`src/rtl/hazard_scoreboard.sv`:
```
// hazard_scoreboard: per-register latency scoreboard, stall/bubble/flush control and operand forwarding
// Ports:
//   clk, reset                   core clock, asynchronous active-high reset
//   id_valid, id_rs1, id_rs2     decode instruction and its source registers
//   id_rs1_used, id_rs2_used     which sources are actually read
//   id_regwrite, id_dst, id_lat  destination write and its result latency
//   ex_redirect, pipe_hold       taken branch in execute / whole pipeline frozen
//   fwd_valid, fwd_dst, fwd_data forward sources, index 0 youngest
//   stall_if_id, bubble_ex, flush_if_id   pipeline controls
//   srca_mux/srca_forward, srcb_mux/srcb_forward   forwarded operands
//   stall_cnt                    saturating count of data-hazard stall cycles
module hazard_scoreboard #(
  parameter int XLEN   = 64,
  parameter int NREG   = 32,
  parameter int AW     = 5,
  parameter int NFWD   = 3,
  parameter int MAXLAT = 8,
  parameter int CW     = 4
) (
  input  logic                 clk,
  input  logic                 reset,
  input  logic                 id_valid,
  input  logic [AW-1:0]        id_rs1,
  input  logic [AW-1:0]        id_rs2,
  input  logic                 id_rs1_used,
  input  logic                 id_rs2_used,
  input  logic                 id_regwrite,
  input  logic [AW-1:0]        id_dst,
  input  logic [CW-1:0]        id_lat,
  input  logic                 ex_redirect,
  input  logic                 pipe_hold,
  input  logic [NFWD-1:0]      fwd_valid,
  input  logic [NFWD*AW-1:0]   fwd_dst,
  input  logic [NFWD*XLEN-1:0] fwd_data,
  output logic                 stall_if_id,
  output logic                 bubble_ex,
  output logic                 flush_if_id,
  output logic                 srca_mux,
  output logic [XLEN-1:0]      srca_forward,
  output logic                 srcb_mux,
  output logic [XLEN-1:0]      srcb_forward,
  output logic [31:0]          stall_cnt
);
  logic [NREG-1:0] busy;
  logic            hz;
  logic            issue;
  logic            wr;
  logic [CW-1:0]   lat_c;
  // x0 has no counter and is never busy, so the hazard check needs no rs!=0 term
  assign busy[0] = 1'b0;
  assign hz = id_valid & ((id_rs1_used & busy[id_rs1]) | (id_rs2_used & busy[id_rs2]));
  assign issue = id_valid & ~pipe_hold & ~ex_redirect & ~hz;
  assign wr = issue & id_regwrite & (id_dst != '0);
  assign lat_c = (id_lat > CW'(MAXLAT)) ? CW'(MAXLAT) : id_lat;
  assign stall_if_id = pipe_hold | (~ex_redirect & hz);
  assign bubble_ex = ~pipe_hold & (ex_redirect | hz);
  assign flush_if_id = ~pipe_hold & ex_redirect;
  for (genvar r = 1; r < NREG; r++) begin : g_reg
    logic [CW-1:0] c;
    // a new write to the same register replaces the countdown (youngest latency wins)
    always_ff @(posedge clk or posedge reset)
      if (reset) c <= '0;
      else if (!pipe_hold) c <= (wr && id_dst == AW'(r)) ? lat_c : ((c != '0) ? c - 1'b1 : c);
    assign busy[r] = |c;
  end
  always_ff @(posedge clk or posedge reset)
    if (reset) stall_cnt <= '0;
    else if (!pipe_hold && !ex_redirect && hz && !(&stall_cnt)) stall_cnt <= stall_cnt + 1'b1;
  // scan oldest to youngest so the lowest matching index is the one left standing
  always_comb begin
    srca_mux = 1'b0;
    srca_forward = '0;
    srcb_mux = 1'b0;
    srcb_forward = '0;
    for (int i = NFWD - 1; i >= 0; i--) begin
      if (id_rs1_used && id_rs1 != '0 && fwd_valid[i] && fwd_dst[i*AW +: AW] == id_rs1) begin
        srca_mux = 1'b1;
        srca_forward = fwd_data[i*XLEN +: XLEN];
      end
      if (id_rs2_used && id_rs2 != '0 && fwd_valid[i] && fwd_dst[i*AW +: AW] == id_rs2) begin
        srcb_mux = 1'b1;
        srcb_forward = fwd_data[i*XLEN +: XLEN];
      end
    end
  end
endmodule

```
`config.mk`:
```
export PLATFORM = ihp-sg13g2
export DESIGN_NAME = hazard_scoreboard
export DESIGN_NICKNAME = d
export VERILOG_FILES = /design/src/rtl/hazard_scoreboard.sv
export SDC_FILE = /design/constraint.sdc
export NUM_CORES = 1
export LEC_CHECK = 0
export CORE_ASPECT_RATIO = 1.5
export CORE_MARGIN = 22
export CORE_UTILIZATION = 32
export CTS_CLUSTER_DIAMETER = 80
export DETAILED_ROUTE_END_ITERATION = 7
export DONT_BUFFER_PORTS = 1
export REMOVE_ABC_BUFFERS = 1
export SYNTH_ARGS = -nofsm -noshare
export SYNTH_HDL_FRONTEND = slang
export SYNTH_SLANG_ARGS = --single-unit
```
`constraint.sdc`:
```
create_clock -name clk -period 4.6 [get_ports clk]
set_clock_uncertainty 0.2 [all_clocks]
set_input_delay 0.46 -clock clk [delete_from_list [all_inputs] [get_ports clk]]
set_output_delay 0.46 -clock clk [all_outputs]
set_load 0.05 [all_outputs]
```
Word-level counts from Yosys, hierarchy flattened
Cells that the tools add are included.
Word-level totals
  flip-flop bits (word level): 156
  bits of input ports: 237
Operators by class
  equality and inequality tests: 37
  reductions and logical operators: 179
  muxes and demuxes: 79
  bitwise gates (word level): 17
  $add $sub $neg: 32
  $lt $le $gt $ge: 3
Operators by type and width (number)
  2-to-1 mux 64 bit: 6
  2-to-1 mux 4 bit: 63
  nonzero test 4 bit: 31
  OR reduction 4 bit: 31
  subtractor 4 x 1 -> 4 bit, second input constant: 31
  == test 5 bit, second input constant: 16
  AND reduction 2 bit: 31
  nonzero test 2 bit: 31
  logical AND 1 bit: 48
  == test 5 x 4 -> 1 bit, second input constant: 8
  adder 32 x 1 -> 32 bit, second input constant: 1
  AND reduction 32 bit: 1
  == test 5 bit: 6
  == test 5 x 3 -> 1 bit, second input constant: 4
  nonzero test 5 bit: 3
  less-than comparator 5 x 6 -> 1 bit, second input constant: 2
  AND 1 bit: 11
  binary-select mux 1 bit (select 5 bit): 2
  == test 5 x 2 -> 1 bit, second input constant: 2
  2-to-1 mux 1 bit: 8
  == test 5 x 1 -> 1 bit, second input constant: 1
  > comparator 4 bit, second input constant: 1
  logical NOT 1 bit: 3
  NOT 1 bit: 3
  bitwise OR 1 bit: 3

Logic depth before layout (Yosys ltp)
  word-level depth: 13
  mapped depth: 14
  mapped depth without buffers: 8

Least setup slack after synthesis
No wires, ideal clock.
  path type: input-to-output
  start point: input id_rs2[2]
  end point: output srcb_forward[11]
  path slack: 2002 ps
  stages on the path: 10
  arrival: 1938 ps
  required time: 3940 ps
  buffers on the path: 5
  path through: buf_2 > buf_2 > xor2_1 > nor4_1 > and4_1 > buf_1 > buf_2 > buf_2 > a22oi_1 > o21ai_1
Between the ends
  cells in the longest elaborated chain, start to end: 7
  elaborated cells on any way between the ends: 14
Ends and longest elaborated chain
  from (decl): RTL line 24  | input logic [AW-1:0] id_rs2,
  nonzero test 5 bit: RTL line 80  | if (id_rs2_used && id_rs2 != '0 && fwd_valid[i] && fwd_dst[i*AW +: AW] == id_rs2) begin
  logical AND 1 bit (3 in series): RTL line 80
  2-to-1 mux 64 bit (2 in series): RTL line 80
  2-to-1 mux 64 bit (*): RTL line 80
  to (decl): RTL line 41  | output logic [XLEN-1:0] srcb_forward,
Every way passes the cells marked *; elsewhere a longest branch is shown, timed or not.

Worst setup path after layout
  start point: input id_rs1[0]
  end point: output srca_forward[55]
Between the ends
  cells in the longest elaborated chain, start to end: 7
  elaborated cells on any way between the ends: 14
Ends and longest elaborated chain
  from (decl): RTL line 23  | input logic [AW-1:0] id_rs1,
  nonzero test 5 bit: RTL line 76  | if (id_rs1_used && id_rs1 != '0 && fwd_valid[i] && fwd_dst[i*AW +: AW] == id_rs1) begin
  logical AND 1 bit (3 in series): RTL line 76
  2-to-1 mux 64 bit (2 in series): RTL line 76
  2-to-1 mux 64 bit (*): RTL line 76
  to (decl): RTL line 39  | output logic [XLEN-1:0] srca_forward,
Marked as above.

==> results.sh <==
export IMPL_crit_arrival_ns=2.57
export IMPL_violations="fanout limit"
export IMPL_path_class="primary input to primary output"
export IMPL_leakage_uw=3.32
export IMPL_antenna_found_initial=0
export IMPL_regArea_um2=7640
export IMPL_multi_input_area_um2=14300
export IMPL_synth_cells=1761
export IMPL_drtAntennaViolNets=0
export IMPL_postCtsSetupBuffers=0
export IMPL_cts_tree="built"
export IMPL_grt_util_metal4_pct=1.74
export IMPL_final_common_cell="buf_1"
export IMPL_clk_path_buf_depth=3
export IMPL_routabilityCongestion=0.729
export IMPL_drcViolationCount=0
export IMPL_total_power_uw=6010
export IMPL_nFillCells=5038
export IMPL_viasPerCell=7.60
export IMPL_cts_resized=0
export IMPL_period_needed_ns=3.23
export IMPL_final_util_pct=34.2
export IMPL_use_metal3_pct=12.9
export IMPL_grt_pass1_wl_um=102000
export IMPL_dr_pass1_iters=5
export IMPL_fin_nets=2048
export IMPL_die_y_um=386
export IMPL_startpoint_type="primary input"
export IMPL_layout_drive_gt1_share_pct=5.57
export IMPL_core_um2=77400
export IMPL_final_cell_mix="282 x buf_1, 225 x nand2_1, 186 x o21ai_1, 156 x dfrbpq_1, 118 x mux2_1"
export IMPL_maxCapViolCount=0
export IMPL_critPathMaxFanout=18
export IMPL_drv_fanout=1
export IMPL_max_freq_ghz=0.310
export IMPL_period_share_pct=70.2
export IMPL_gr_total_overflow=0
export IMPL_num_tap_cells=0
export IMPL_wirelength_um=72400
export IMPL_vias=13800
export IMPL_start_util_pct=32.2
export IMPL_run_status="finished, violations left"
export IMPL_clkTransAtPathRegs_ns=0.02
export IMPL_yosysSeqAreaShare_pct=30.7
export IMPL_rsz0062_at_grt="false"
export IMPL_power_density_nw_per_um2=227
export IMPL_cp_end_kind="primary output"
export IMPL_slew_headroom_pct=71.1
export IMPL_clkLatencyLatePin_ns=0.29
export IMPL_grt_pass1_vias=12600
export IMPL_drv_slew=0
export IMPL_wl_per_cell_um=40.0
export IMPL_grt_use_metal2_pct=21.0
export IMPL_fin_setup_tns_ns=0
export IMPL_tightest_slew_ns=0.725
export IMPL_busiest_layer="Metal2"
export IMPL_clock_sinks=156
export IMPL_die_area_um2=105000
export IMPL_cts_buffers=49
export IMPL_max_vdd_ir_drop_mv=4.14
export IMPL_cts_max_level=5
export IMPL_required_ns=3.94
export IMPL_antenna_cells=0
export IMPL_setup_viol=0
export IMPL_ys_warn_count=1
export IMPL_dpl_hpwl_um=59800
export IMPL_row_count=90
export IMPL_drt_iter0_drc=1282
export IMPL_synth_distinct_cells=38
export IMPL_hold_viol_final=0
export IMPL_die_w_um=272
export IMPL_ctsHoldBuffers=0
export IMPL_synth_area_um2=24900
export IMPL_hold_path_class="flip-flop to flip-flop"
export IMPL_root_buffer="buf_16"
export IMPL_grt_max_degree=169
export IMPL_syn_area_per_cell_um2=14.1
export IMPL_io_buffer_count=0
export IMPL_syn_to_final_growth_pct=6.36
export IMPL_ys_ff_latch=156
export IMPL_grt_usage_pct=8.67
export IMPL_ioPinCount=402
worst max-delay path, cell delays in order:
cell and delay [ns]:
xor2_1 0.09, nor4_1 0.19, nand4_1 0.32, nor2_1 0.36, buf_1 0.24, buf_1 0.20
buf_1 0.22, a22oi_1 0.10, o21ai_1 0.14, buf_1 0.25
flip-flops by register name, summed over array words and instances, names as in the netlist:
register / flops
stall_cnt: 32
g.c: 124
per-stage QoR:
stage | setup slack, ns | cells | cell area (µm²) | hold WS [ns]
6_report | 1.37 | 1813 | 26500 | 0.116
3_3_place_gp | 1.38 | 1760 | 24200 | 0.105
5_1_grt | 1.28 | 1813 | 26500 | 0.140
2_1_floorplan | 0.534 | 1477 | 22200 | 0.0882
3_5_place_dp | 1.37 | 1760 | 24200 | 0.115
4_1_cts | 1.37 | 1813 | 26500 | 0.120
cell usage after synthesis, drive strengths merged:
library cell	number	share of area, %
or3	5	0.27
nand3	47	1.7
and2	17	0.62
or4	4	0.23
nand4	14	0.61
dfrbpq	156	31
or2	27	0.99
nand2b	14	0.51
nor4	79	4.9
mux4	5	0.77
and4	6	0.35
buf	284	11
nor3	91	3.6
a22oi	113	4.9
and3	16	0.82
nor2	26	0.77
nand2	225	6.6
o21ai	186	6.8
nand3b	2	0.10
xor2	46	2.7
mux2	118	8.6
xnor2	14	0.82
a21oi	35	1.3
nor2b	38	1.4
a221oi	58	3.4
a21o	91	4.6
inv	44	0.97
power by group:
part / switching [µW] / internal, µW / total, µW
Combinational: 501 / 576 / 1080
Sequential: 421 / 2400 / 2820
Clock: 570 / 1540 / 2120
Total: 1490 / 4520 / 6010
logic make-up after synthesis:
| family | count (synthesis) | share of synthesized area [%] |
|---|---|---|
| AOI/OAI and AO/OA | 483 | 21.0 |
| muxes | 123 | 9.37 |
| xor gates and xnor gates | 60 | 3.50 |
| DFF | 156 | 30.7 |
| and+or+nand+nor | 611 | 23.5 |
| buffers and inverters | 328 | 11.9 |
path summary, 6_finish.rpt:
| kind | startpoint | end | slack [ns] | cells after the start |
|---|---|---|---|---|
| min in group asynchronous | reset | stall_cnt[5]$_DFFE_PP0P_ | 0.22 | 1 |
| worst max-delay path | id_rs1[0] | srca_forward[55] | 1.37 | 10 |
| worst min register to register | g_reg[1].c[1]$_DFFE_PP0P_ | g_reg[1].c[1]$_DFFE_PP0P_ | 0.12 | 2 |
| max in group asynchronous | reset | g_reg[11].c[2]$_DFFE_PP0P_ | 2.88 | 5 |
| worst min-delay path | g_reg[1].c[1]$_DFFE_PP0P_ | g_reg[1].c[1]$_DFFE_PP0P_ | 0.12 | 2 |
| worst max register to register | g_reg[7].c[0]$_DFFE_PP0P_ | g_reg[2].c[3]$_DFFE_PP0P_ | 1.82 | 9 |
layout make-up:
class,count,share of cell area [%]
timing repair buffer,283,7.76
sequential,156,28.9
clock inverter,4,0.0822
clock buffer,49,8.39
inverter,44,0.911
multi-input combinational,1277,54.0
routing by layer:
layer	vias to the layer above	wire, µm	share of wire [%]
Metal1	6469	-	-
Metal2	6525	32800	45
Metal3	768	32300	45
Metal4	16	7190	9.9
Metal5	-	89	0.12
Note: power is estimated with default switching activity, not from simulation.
